===== src/rtl/npc_redirect.sv =====
// Fetch-side next-PC unit: sequential increment, stall hold, and EX-stage redirects,
// with a pending-target buffer while the fetch port is busy. Define NPC_PERF_EN for perf counters.
module npc_redirect #(
    parameter logic [31:0] RESET_PC = 32'h1C00_0000
) (
    input  logic        clk,
    input  logic        rstn,
    input  logic        stall,
    input  logic        ex_valid,
    input  logic [1:0]  npc_sel,
    input  logic [31:0] ex_pc,
    input  logic [31:0] ex_offset,
    input  logic [31:0] ex_rj,
    input  logic        fetch_ready,
    output logic [31:0] pc,
    output logic        pc_valid,
    output logic        flush_if,
    output logic        flush_id,
    output logic        target_misalign
`ifdef NPC_PERF_EN
    ,
    output logic [31:0] redirect_cnt,
    output logic [31:0] pend_cnt
`endif
);

    typedef enum logic {
        S_RUN  = 1'b0,
        S_PEND = 1'b1
    } state_t;

    state_t      r_state;
    logic [31:0] r_pc;
    logic [31:0] r_pend_tgt;
    logic        r_pc_valid;
    logic        r_misalign;

    logic [31:0] w_br_tgt;
    logic [31:0] w_jr_tgt;
    logic [31:0] w_tgt_raw;
    logic [31:0] w_tgt;
    logic        w_redir;
    logic        w_in_pend;

    assign w_br_tgt  = ex_pc + ex_offset;
    assign w_jr_tgt  = ex_rj + ex_offset;
    assign w_tgt_raw = (npc_sel == 2'b10) ? w_jr_tgt : w_br_tgt;
    assign w_tgt     = {w_tgt_raw[31:2], 2'b00};
    // Reserved code 01 has bit 1 clear, so it falls through as sequential.
    assign w_redir   = ex_valid & npc_sel[1];
    assign w_in_pend = (r_state == S_PEND);

    // Flushes are combinational so the wrong-path slots die in the redirect cycle itself.
    assign flush_id = rstn & w_redir;
    assign flush_if = rstn & (w_redir | w_in_pend);

    assign pc              = r_pc;
    assign pc_valid        = r_pc_valid;
    assign target_misalign = r_misalign;

    // NOTE: every register here is updated with <= so all of them see the pre-edge values.
    always_ff @(posedge clk) begin
        if (!rstn) begin
            r_state    <= S_RUN;
            r_pc       <= RESET_PC;
            r_pend_tgt <= '0;
            r_pc_valid <= 1'b0;
            r_misalign <= 1'b0;
        end else begin
            r_misalign <= w_redir & (w_tgt_raw[1:0] != 2'b00);
            case (r_state)
                S_RUN: begin
                    // A redirect beats stall: the stalled ID instruction is on the wrong path.
                    if (w_redir) begin
                        if (fetch_ready) begin
                            r_pc       <= w_tgt;
                            r_pc_valid <= 1'b1;
                        end else begin
                            r_pend_tgt <= w_tgt;
                            r_state    <= S_PEND;
                            r_pc_valid <= 1'b0;
                        end
                    end else begin
                        r_pc_valid <= 1'b1;
                        if (!stall && fetch_ready) begin
                            r_pc <= r_pc + 32'd4;
                        end
                    end
                end
                S_PEND: begin
                    if (w_redir) begin
                        r_pend_tgt <= w_tgt;
                    end
                    if (fetch_ready) begin
                        r_pc       <= w_redir ? w_tgt : r_pend_tgt;
                        r_state    <= S_RUN;
                        r_pc_valid <= 1'b1;
                    end else begin
                        r_pc_valid <= 1'b0;
                    end
                end
                default: begin
                    r_state    <= S_RUN;
                    r_pc_valid <= 1'b0;
                end
            endcase
        end
    end

`ifdef NPC_PERF_EN
    logic [31:0] r_redirect_cnt;
    logic [31:0] r_pend_cnt;

    always_ff @(posedge clk) begin
        if (!rstn) begin
            r_redirect_cnt <= '0;
            r_pend_cnt     <= '0;
        end else begin
            if (w_redir) begin
                r_redirect_cnt <= r_redirect_cnt + 32'd1;
            end
            if (w_in_pend) begin
                r_pend_cnt <= r_pend_cnt + 32'd1;
            end
        end
    end

    assign redirect_cnt = r_redirect_cnt;
    assign pend_cnt     = r_pend_cnt;
`endif

endmodule

===== config.mk =====
export PLATFORM = ihp-sg13g2
export DESIGN_NAME = npc_redirect
export DESIGN_NICKNAME = d
export VERILOG_FILES = /design/src/rtl/npc_redirect.sv
export SDC_FILE = /design/constraint.sdc
export NUM_CORES = 1
export LEC_CHECK = 0
export ABC_CLOCK_PERIOD_IN_PS = 2350
export BUFFER_PORTS_ARGS = -buffer_cell sg13g2_buf_2
export CAP_MARGIN = 10
export CORE_ASPECT_RATIO = 0.5
export CORE_MARGIN = 18
export CORE_UTILIZATION = 38
export CTS_CLUSTER_DIAMETER = 30
export DETAILED_ROUTE_END_ITERATION = 6
export PLACE_DENSITY = 0.69
export SETUP_SLACK_MARGIN = 0.2
export SLEW_MARGIN = 30
export SYNTH_ARGS = -nofsm -noshare
export SYNTH_HDL_FRONTEND = slang
export SYNTH_SLANG_ARGS = --single-unit

===== constraint.sdc =====
create_clock -name clk -period 2.35 [get_ports clk]
set_input_delay 0.47 -clock clk [delete_from_list [all_inputs] [get_ports clk]]
set_output_delay 0.47 -clock clk [all_outputs]
set_load 0.05 [all_outputs]

==> flow_results.org, run 1 <==
** Worst setup path
- The setup path with the least slack is of type input pin to flip-flop.
- For this run, the slowest stage of the critical path takes 0.16 ns.
- Type of destination of the critical path :: flip-flop
- Worst-path fanout max :: 4
- Traced cell by cell, the critical path runs through buf_16 > nand2b_2 > buf_8 > buf_2 > mux2_1 > a21o_1 > a21oi_2 > a221oi_1 > buf_2 > nand4_1 > buf_4 > a21o_1 > buf_1 > buf_1 > o21ai_1 > xnor2_1 > buf_8 > o21ai_1 > nor2b_1.
- The slowest stage of the critical path belongs to the cell sg13g2_mux2_1.
- STA classifies the critical path startpoint as an input pin.
- Required time of the worst setup path :: 2.53 ns
- Crit path arrival time :: 2.54 ns

** GRT
- Initial antenna violation count :: 0
- Number of global-route vias before repair :: 7081
- In the global route stage, overall resource usage came out at 8.92%.
- Global-route wire length before repair :: 46.0 mm
- The total overflow left after global routing is 0.
- Largest net degree at the start of global routing :: 17

** Floorplan
- Across the placement rows, the number of tap cells is 0.
- The region available for standard cell placement spans 28300 sq um.
- The initialized floorplan defines 31 standard-cell rows.
- In this run the vertical extent of the chip is 157 um.
- For this design the top-level I/O count stands at 139.
- Area of the die :: 43800 sq um
- Initial cell density of the core :: 39.5%
- Width of the die :: 279 um

** Finish
- Number of fillers in the final layout :: 1663
- Core utilization of the finished layout :: 53.9%
- At the end of the flow, the number of nets in the layout was 1329.
- The post-route netlist has 21.7% of its cells at a drive strength greater than 1.
- Area growth syn-to-layout :: 36.6%
- ANT cells :: 0

** STA
- Actual slew at the worst max-slew pin :: 0.448 ns
- Final setup viols :: 9
- Final hold analysis gives a worst-case slack of 0.280 ns.
- On the final layout, the worst clock skew is 0.0106 ns.
- Final setup slack of the worst path :: -0.0180 ns
- Timing would allow up to 422 MHz.
- Final clock period utilization by the worst path :: 101%
- RSZ-0062 raised after global routing :: yes
- Pins over their fanout limit :: 1
- The final-report max-slew violation count was 0.
- Relative slew margins :: 82.1%
- Accumulated negative setup slack :: -0.0721 ns
- Fin. Hold Viols :: 0
- Subtracting the final worst setup slack from the clock period gives 2.37 ns.

** Synth
- Among all flip-flop cells after synthesis, the most frequent one is sg13g2_dfrbpq_1.
- Total of warnings raised by yosys :: 1
- Mean cell area of the mapped netlist :: 13.0 sq um
- Post-synth top area share :: 29.3%
- Sequential fraction of the synthesis area :: 29.3%
- Synth Register Bits :: 67
- Ranking of synthesized cells by area :: sg13g2_dfrbpq_1, sg13g2_nor2_1, sg13g2_a21oi_1
- Most used standard cells in the synthesized netlist :: sg13g2_nor2_1, sg13g2_nand2_1, sg13g2_a21oi_1
- Distinct cell type count after synthesis :: 37
- Summed over all instances, the cell type with the most area after synthesis is sg13g2_dfrbpq_1.
- Most numerous cell in the Yosys netlist :: sg13g2_nor2_1
- Number of instances in the synthesized netlist :: 858
- The cell area that synthesis handed to floorplanning was 11200 sq um.

** Clock tree
- Clock tree root buffer cell :: sg13g2_buf_8
- Sinks on the clock net :: 67
- Counting along the longest clock path gives a buffer depth of 2.
- Clock-pin slew was measured on the worst setup and hold paths at 0.03 ns.
- Buffers inserted during clock tree synthesis total 17.
- The H-tree was split into 4 levels.
- Buffers inserted to repair hold after CTS numbered 0.
- The later pin in the worst-skew pair is clocked with a latency of 0.30 ns.
- TritonCTS built the clock tree.

** Pwr
- The analysis attributes to cell leakage a power of 900 nW.
- VDD sags by at most 7.18 mV.
- Total power for the finished layout comes to 4.21 mW.
- Power per Cell Area :: 276 nW/um^2

** Routing
- Via density per instance :: 5.79
- Initial DRT Pass Iterations :: 5
- Total Wirelength :: 30.2 mm
- WL/cell :: 24.4 um
- After the first detailed-routing iteration, the DRC count stood at 427.
- Detailed-route via count :: 7165
- For this run, design rule violations remaining after detail routing come to 0.
- The detail route stage leaves a number of antenna-violating nets equal to 0.

** Placement
- Buffers placed on the I/O ports in this run total 138.
- Detail Placement HPWL :: 24.6 mm
- Routability congestion estimate from global placement :: 0.488
- Post-placement worst setup slack :: -0.259 ns

** Outcome
- Status :: finished with violations
- Failing checks :: fanout limit, setup timing

** Job
- MaxCap Viol Count :: 0

** Hold path
- Hold/Removal Path Class :: flip-flop to flip-flop
area by class of cell:
class	count	area [sq um]	area share (%)
Timing Repair Buffer	348	3080	20.1
Clock inverter	13	70.8	0.463
Sequential cell	67	3280	21.5
Inverter	25	136	0.891
Clock buffer	17	749	4.90
Tie cell	67	486	3.18
Multi-Input combinational cell	700	7480	48.9
repair_timing:
item,in CTS,in global routing
gates resized for setup,27,51
pin swaps,53,58
setup buffers,21,17
endpoints found under the setup margin,34,50
critical path, delay by kind of cell:
| family | cells | cell delay [ns] |
|---|---|---|
| xor gates and xnor gates | 1 | 0.11 |
| and+or+nand+nor | 3 | 0.37 |
| muxes | 1 | 0.16 |
| AOI/OAI and AO/OA | 6 | 0.69 |
| buffers and inverters | 8 | 0.73 |
cell families after synthesis:
group / Yosys count / synth area share, %
other cells: 1 / 0.0649
simple gates: 366 / 27.6
xor+xnor: 72 / 9.34
flops: 67 / 29.3
compound gates: 217 / 19.6
mux: 45 / 7.35
buf+inv: 90 / 6.72
worst paths after layout:
| kind | cells past startpoint | slack [ns] | to | start |
|---|---|---|---|---|
| setup / recovery | 19 | -0.02 | pc[17] | npc_sel[0] |
| hold / removal | 1 | 0.28 | r_pend_tgt[1] | r_pend_tgt[1] |
| setup reg to reg | 12 | 0.23 | pc[31] | pc[4] |
| hold reg to reg | 1 | 0.28 | r_pend_tgt[1] | r_pend_tgt[1] |
state kept, by name, summed over array words and instances (netlist names):
signal           flops
target_misalign      1
r_pend_tgt          32
pc_valid             1
pc                  32
r_state              1
report_power, final:
part	internal (mW)	switching, mW
sequential	1.63	0.0457
combinational	0.466	0.612
clock	1.03	0.428
placed cells by master, fill, tap and decap left out, types with 31 or more instances in the layout:
cell type / instances
sg13g2_a21oi_1: 60
sg13g2_a21oi_2: 31
sg13g2_buf_1: 173
sg13g2_buf_2: 160
sg13g2_dfrbpq_1: 67
sg13g2_inv_1: 38
sg13g2_mux2_1: 39
sg13g2_nand2_1: 77
sg13g2_nor2_1: 108
sg13g2_o21ai_1: 77
sg13g2_tiehi: 67
sg13g2_xnor2_1: 44
metrics by stage:
stage | cells | instance area (sq um)
floorplan | 924 | 11800
CTS | 1220 | 14900
finish | 1237 | 15300
global placement | 1169 | 13700
detailed placement | 1169 | 13700
global route | 1237 | 15300
metal layers:
layer | track usage (%) | routed length (um) | up-vias
Metal1 | - | - | 3697
Metal2 | 22.2 | 15800 | 3200
Metal3 | 14.2 | 13000 | 262
Metal4 | 0.225 | 1400 | 6
Metal5 | 0 | 30 | -
Note: power is estimated with default switching activity, not from simulation.
==> run 2, diff against run 1 <==
CORE_UTILIZATION = 40   (was 38)
PLACE_DENSITY = 0.72   (was 0.69)
==> flow_results.org, run 2 (same netlist as run 1, synthesis figures left out) <==
** Outcome
- The run finished, with violations left.
- Failing checks :: fanout limit

** Pwr
- Power per Cell Area :: 279 nW/um^2 (+1.0%)
- The combinational share of power came to 24.6% (-1.0 points).
- Sequential Power Share :: 40.3% (+0.6 points)
- The clock share of power was 35.2% (+0.5 points).
- The switching fraction of total power was 25.5% (-0.23 points).
- Leakage power :: 882 nW (-2.0%)
- The internal power contribution was 3.10 mW (-0.97%).
- The power spent charging and discharging nets came to 1.06 mW (-2.2%).
- The largest vdd supply drop came to 6.49 mV (-9.6%).
- The sum of internal, switching and leakage power came to 4.16 mW (-1.3%).

** Clock tree
- Clock tree from TritonCTS :: done
- Sinks on the clock net :: 67 (unchanged)
- Maximum root-to-sink buffer count :: 2 (unchanged)
- Clock insertion delay at the later pin of the skew report :: 0.29 ns (about the same)
- Clk slew on worst S/H paths :: 0.03 ns (about the same)
- CTS Hold Buffers Added :: 0 (unchanged)
- The number of buffers created by CTS was 17 (unchanged).
- Clock tree root buffer cell :: sg13g2_buf_8
- The number of levels the H-tree was split into is 4 (unchanged).

** Floorplan
- Tap cell instance count :: 0 (unchanged)
- The effective utilization at floorplan came to 40.4% (+0.96 points).
- Area of the die :: 42000 sq um (-4.1%)
- The I/O pin total came to 139 (unchanged).
- Width of the die :: 272 um (-2.2%)
- Chip Height :: 154 um (-2.0%)
- Count of standard-cell rows :: 31 (unchanged)
- The standard cell core area came to 27700 sq um (-2.4%).

** GRT
- Initial antenna violation count :: 0 (unchanged)
- The global-route usage over all layers was 9.29% (+0.37 points).
- The global-route congestion overflow total is 0 (unchanged).
- Largest net degree at the start of global routing :: 17 (unchanged)
- Number of global-route vias before repair :: 6967 (-1.6%)
- The wire length of the first global-routing pass came to 46.0 mm (about the same).

** Routing
- The routed length per placed instance was 24.5 um (+0.15%).
- The detailed-routing wirelength on Metal2 came to 15.6 mm (-0.92%).
- Detailed-route via count :: 7113 (-0.73%)
- The number of DRC markers after the initial detailed-route iteration is 550 (+29%).
- Metal4 wire length :: 1.56 mm (+11%)
- Count of antenna-violating nets left after detailed routing :: 0 (unchanged)
- The final wirelength is 29.8 mm (-1.5%).
- Via density per instance :: 5.85 (+0.99%)
- The first-pass detailed-route iteration total was 5 (unchanged).
- DRC violations left :: 0 (unchanged)
- The detailed-routed wire length on Metal3 was 12.6 mm (-3.5%).
- The highest layer touched by signal routing is Metal4.

** STA
- Pins Over Slew Limit :: 0 (unchanged)
- The max-fanout violation count came to 1 (unchanged).
- The worst setup skew after layout is 0.00674 ns (-0.00386 ns).
- The worst slew margin relative to its limit came to 78.8% (-3.4 points).
- The number of endpoints failing setup at the final stage is 0 (-9).
- The final worst-path cycle share came to 98.1% (-2.7 points).
- The final count of hold timing violations was 0 (unchanged).
- The maximum clock frequency was 434 MHz (+2.8%).
- Setup repair after global routing could not meet its margin everywhere.
- The worst-margin pin slew was 0.532 ns (+0.0845 ns).
- Final min period :: 2.30 ns (-0.0636 ns)

** Worst setup path
- Tracing the worst setup path back leads to its startpoint at npc_sel[0].
- Worst-path fanout max :: 7 (+3)
- The arrival time at the worst endpoint was 2.47 ns (-0.07 ns).
- The worst register-to-register path ends at pc[29].
- The critical path required time came to 2.52 ns (about the same).
- Register-to-register setup slack :: 0.30 ns (+0.07 ns)
- The worst setup path is captured at a flip-flop.
- RR Startpoint :: pc[3]
- Sort of element at the start of the critical path :: input pin
- Capture point of the critical path :: pc[23]
- The setup path with the least slack is of type input pin to flip-flop.
- The worst reg-to-reg path cell count came to 13 (+1).

** Finish
- Most frequent standard cell in the layout excluding fill and tap cells :: sg13g2_buf_2
- In the layout the commonest cells are sg13g2_buf_2, sg13g2_buf_1, sg13g2_nor2_1.
- Area growth syn-to-layout :: 33.5%
- Post-route design area :: 14900 sq um (-2.3%)
- ANT cells :: 0 (unchanged)
- The share of cells above drive strength 1 is 19.7% (-1.9 points).
- Final #Nets :: 1308 (-1.6%)

** Placement
- The placer congestion estimate came to 0.501 (+2.7%).
- Placement Cell Area :: 13700 sq um (-0.46%)
- The quantity of I/O buffers inserted on ports came to 138 (unchanged).
- Detail Placement HPWL :: 24.3 mm (-1.4%)

** Hold path
- The path class of the tightest hold or removal check is flip-flop to flip-flop.

** Job
- The count of maximum capacitance violations was 0 (unchanged).
==> run 2: worst min path at each step <==
stage | start | to | slack [ns] | cells after the start
after global placement | r_pend_tgt[1] | r_pend_tgt[1] | 0.27 | 1
after floorplan | r_pend_tgt[0] | r_pend_tgt[0] | 0.26 | 1
final | r_pend_tgt[1] | r_pend_tgt[1] | 0.29 | 1
after detailed placement | r_pend_tgt[1] | r_pend_tgt[1] | 0.27 | 1
after CTS | r_pend_tgt[1] | r_pend_tgt[1] | 0.28 | 1
after global routing | r_pend_tgt[1] | r_pend_tgt[1] | 0.30 | 1
==> run 2: per-layer routing <==
layer   up-vias  track usage [%]
Metal4        0            0.176
Metal5        -                0
Metal2     3198             23.7
Metal3      259             14.3
Metal1     3656                -
==> run 2: layout make-up <==
cell class	count	area, sq um
Inverter	25	136
Multi-Input combinational cell	700	7360
Clock buffer	17	749
Timing Repair Buffer	327	2850
Tie cell	67	486
Fill cell	1618	12700
Clock inverter	13	70.8
Sequential cell	67	3280
==> run 2: critical path: stages <==
cell and delay (ns):
sg13g2_buf_16 0.06, sg13g2_nand2b_2 0.16, sg13g2_buf_8 0.12, sg13g2_buf_1 0.09, sg13g2_mux2_1 0.17, sg13g2_buf_1 0.12, sg13g2_a21oi_1 0.09, sg13g2_a21oi_1 0.05
sg13g2_nand2b_1 0.09, sg13g2_a221oi_1 0.10, sg13g2_buf_4 0.16, sg13g2_nand3_1 0.13, sg13g2_nand3b_1 0.10, sg13g2_a22oi_1 0.10, sg13g2_buf_2 0.10, sg13g2_buf_2 0.07
sg13g2_or4_1 0.20, sg13g2_a21oi_2 0.08
==> run 2: timing repair <==
item                                    in CTS  in global routing
endpoints found under the setup margin      31                 48
gates resized for setup                     16                 27
gates cloned                                 0                  0
setup buffers                               13                 10
pin swaps                                   23                 36
==> run 2: power groups by stage <==
| stage | sequential [mW] | combinational [mW] | clock [mW] |
|---|---|---|---|
| 5_1_grt | 1.68 | 1.12 | 1.53 |
| 2_1_floorplan | 1.73 | 0.557 | 0 |
| 3_5_place_dp | 1.69 | 0.938 | 0 |
| 3_3_place_gp | 1.69 | 0.916 | 0 |
| 4_1_cts | 1.67 | 0.971 | 1.48 |
| 6_report | 1.67 | 1.02 | 1.46 |
==> run 2: stage by stage <==
step	hold WS (ns)	utilization (%)	cells	setup WS (ns)	TNS (ns)
2_1_floorplan	0.259	-	924	0.0117	0
3_3_place_gp	0.275	49.4	1162	-0.170	-3.39
3_5_place_dp	0.272	49.4	1163	-0.201	-5.51
4_1_cts	0.280	53.2	1206	0.109	0
5_1_grt	0.300	54.0	1216	-0.100	-0.654
6_report	0.286	54.0	1216	0.0456	0
==> run 3, diff against run 2 <==
CAP_MARGIN = 40   (was 10)
CORE_ASPECT_RATIO = unset   (was 0.5)
PLACE_DENSITY = unset   (was 0.72)
==> flow_results.org, run 3 (same netlist as run 1, synthesis figures left out) <==
** Finish
- Final #Nets :: 1350 (+3.2%)
- Leaving out fill and tap cells, the most frequent cell in the layout is sg13g2_buf_1.
- The total inserted antenna cells is 0 (unchanged).
- Area growth syn-to-layout :: 38.7%
- The final cell count without fillers is 1258 (+3.5%).
- Ratio of cells with drive above 1 in the final layout :: 22.7% (+2.9 points)
- Most used cells in the layout excluding fill and tap cells :: sg13g2_buf_1, sg13g2_buf_2, sg13g2_nor2_1

** STA
- The number of endpoints failing setup at the final stage was 0 (unchanged).
- Accumulated negative setup slack :: 0 ns (unchanged)
- The final count of hold timing violations came to 0 (unchanged).
- Actual slew at the worst max-slew pin :: 0.405 ns (-0.127 ns)
- Pins over their fanout limit :: 1 (unchanged)
- Relative slew margins :: 83.8% (+5.1 points)
- Final clock period utilization by the worst path :: 97.9% (-0.15 points)
- Final setup skew :: 0.00406 ns (-0.00268 ns)
- The maximum clock frequency is 435 MHz (+0.15%).
- The final-report max-slew violation count is 0 (unchanged).
- The final critical path time including I/O delays and setup is 2.30 ns (-0.00353 ns).
- RSZ-0062 raised after global routing :: yes

** Worst setup path
- The critical path required time came to 2.52 ns (about the same).
- Type of destination of the critical path :: flip-flop
- Total stage count of the critical path :: 20 (+2)
- The critical path is of the input pin to flip-flop type.
- Sort of element at the start of the critical path :: input pin
- The critical path starts at npc_sel[0].
- Kind of cell with the highest combined delay on the critical path :: buffers and inverters
- Capture point of the critical path :: pc[11]
- Series of cell instances along the critical path :: buf_16 > nand2b_2 > buf_8 > buf_4 > buf_8 > mux2_1 > a21oi_2 > or3_1 > a221oi_1 > buf_1 > buf_2 > nand3_1 > nand2_1 > o21ai_1 > buf_1 > buf_1 > xor2_1 > o21ai_1 > o21ai_1 > nor2_1
- The arrival time at the worst endpoint came to 2.47 ns (about the same).
- The worst reg-to-reg path cell count came to 11 (-2).
- The largest stage delay on the critical path came to 0.21 ns (about the same).
- The slowest stage of the critical path belongs to the cell sg13g2_a221oi_1.
- The setup slack of the most critical reg-to-reg path was 0.18 ns (-0.12 ns).
- Crit Reg-Reg Endpoint :: pc[31]
- The worst-path maximum fanout was 4 (-3).
- The sum of buffers and inverters on the critical path is 8 (+1).
- RR Startpoint :: pc[3]

** Floorplan
- Area of the die :: 41300 sq um (-1.7%)
- The effective utilization at floorplan came to 40.4% (-0.042 points).
- The I/O pin total came to 139 (unchanged).
- The standard cell core area was 27700 sq um (+0.11%).
- Tap cell instance count :: 0 (unchanged)
- Chip Height :: 203 um (+32%)
- The die boundary width is 203 um (-25%).
- Count of standard-cell rows :: 44 (+42%)

** Routing
- The vias after detailed routing was 7014 (-1.4%).
- Metal2 routed wirelength after detailed routing :: 14.5 mm (-7.0%)
- WL/cell :: 22.8 um (-7.0%)
- The first-pass detailed-route iteration total came to 4 (-1).
- Detail Route Metal3 WL :: 13.3 mm (+6.2%)
- Via density per instance :: 5.58 (-4.7%)
- The number of DRC markers after the initial detailed-route iteration was 402 (-27%).
- DRC violations left :: 0 (unchanged)
- Count of antenna-violating nets left after detailed routing :: 0 (unchanged)
- Metal4 wire length :: 756 um (-52%)
- The final wirelength is 28.6 mm (-3.8%).

** GRT
- Global-route wire length before repair :: 43.5 mm (-5.6%)
- The global-route usage over all layers was 8.98% (-0.31 points).
- The global-route congestion overflow total came to 0 (unchanged).
- The number of global-route vias before repair is 6981 (+0.20%).
- The largest net degree at the start of global routing is 17 (unchanged).
- The number of antenna violations at the first check in global routing came to 0 (unchanged).

** Pwr
- The largest vdd supply drop is 29.9 mV (+360%).
- Power per Cell Area :: 270 nW/um^2 (-3.1%)
- The static power due to leakage was 837 nW (-5.0%).

** Clock tree
- H-tree levels :: 4 (unchanged)
- The hold-fix buffer count after cts came to 0 (unchanged).
- The maximum clock path buffer count came to 2 (unchanged).
- Clock tree root buffer cell :: sg13g2_buf_8
- Clk slew on worst S/H paths :: 0.03 ns (about the same)
- The number of buffers created by CTS is 17 (unchanged).
- The source-to-sink clock delay at the later pin of the worst-skew pair is 0.29 ns (about the same).
- Sinks on the clock net :: 67 (unchanged)
- TritonCTS built the clock tree.

** Placement
- The instance count after placement with tap cells included is 1173 (+0.86%).
- Routability congestion estimate from global placement :: 0.566 (+13%)
- Detail Placement HPWL :: 23.0 mm (-5.3%)
- The quantity of I/O buffers inserted on ports came to 138 (unchanged).

** Hold path
- The path class of the tightest hold or removal check is flip-flop to flip-flop.

** Outcome
- Status :: finished with violations
- The final reports fail on fanout limit.

** Job
- The count of maximum capacitance violations came to 0 (unchanged).
==> run 3: timing repair <==
| action | in CTS | in global routing |
|---|---|---|
| setup buffers | 30 | 25 |
| endpoints found under the setup margin | 25 | 47 |
| resized for setup | 22 | 72 |
| pin swaps | 37 | 77 |
==> run 3: layer usage <==
layer	GRT usage, %	part of all wire (%)
Metal5	0	0
Metal2	21.2	51
Metal3	15.2	47
Metal4	0.0861	2.6
==> run 3: worst reg2reg max path, stage delays in order (launching register included) <==
cell	delay, ns
sg13g2_dfrbpq_1	0.25
sg13g2_nand4_1	0.17
sg13g2_nor4_1	0.23
sg13g2_nand3_1	0.27
sg13g2_nor3_2	0.26
sg13g2_and3_1	0.20
sg13g2_and2_1	0.15
sg13g2_nand4_1	0.17
sg13g2_a22oi_1	0.12
sg13g2_nor2b_1	0.05
sg13g2_a21oi_1	0.12
sg13g2_o21ai_1	0.07
==> run 3: per-stage QoR <==
step                utilization (%)  total power [mW]  instance area, sq um  hold WS, ns  worst slack, ns
floorplan                         -              2.29                 11800        0.259           0.0117
CTS                            54.1              4.12                 15000        0.280            0.124
detailed placement             49.7              2.60                 13800        0.272           -0.278
global placement               49.7              2.59                 13800        0.270           -0.181
finish                         56.0              4.19                 15500        0.279           0.0491
global route                   56.0              4.37                 15500        0.293          -0.0591
==> run 3: layout make-up <==
class                           instances  area (sq um)
Inverter                               25           136
Sequential cell                        67          3280
Fill cell                            1673         12200
Multi-Input combinational cell        700          7540
Clock inverter                         13          70.8
Tie cell                               67           486
Timing Repair Buffer                  369          3250
Clock buffer                           17           749
==> run 3: where the power goes <==
group | switching (mW) | internal (mW)
Sequential | 0.0460 | 1.63
Clock | 0.424 | 1.03
Combinational | 0.585 | 0.469
==> run 3: worst min-delay path by stage <==
stage | startpoint | to | slack [ns] | depth (start not counted)
2_1_floorplan | r_pend_tgt[0] | r_pend_tgt[0] | 0.26 | 1
3_3_place_gp | r_pend_tgt[1] | r_pend_tgt[1] | 0.27 | 1
3_5_place_dp | r_pend_tgt[0] | r_pend_tgt[0] | 0.27 | 1
4_1_cts | r_pend_tgt[0] | r_pend_tgt[0] | 0.28 | 1
5_1_grt | r_pend_tgt[0] | r_pend_tgt[0] | 0.29 | 1
6_report | r_pend_tgt[0] | r_pend_tgt[0] | 0.28 | 1
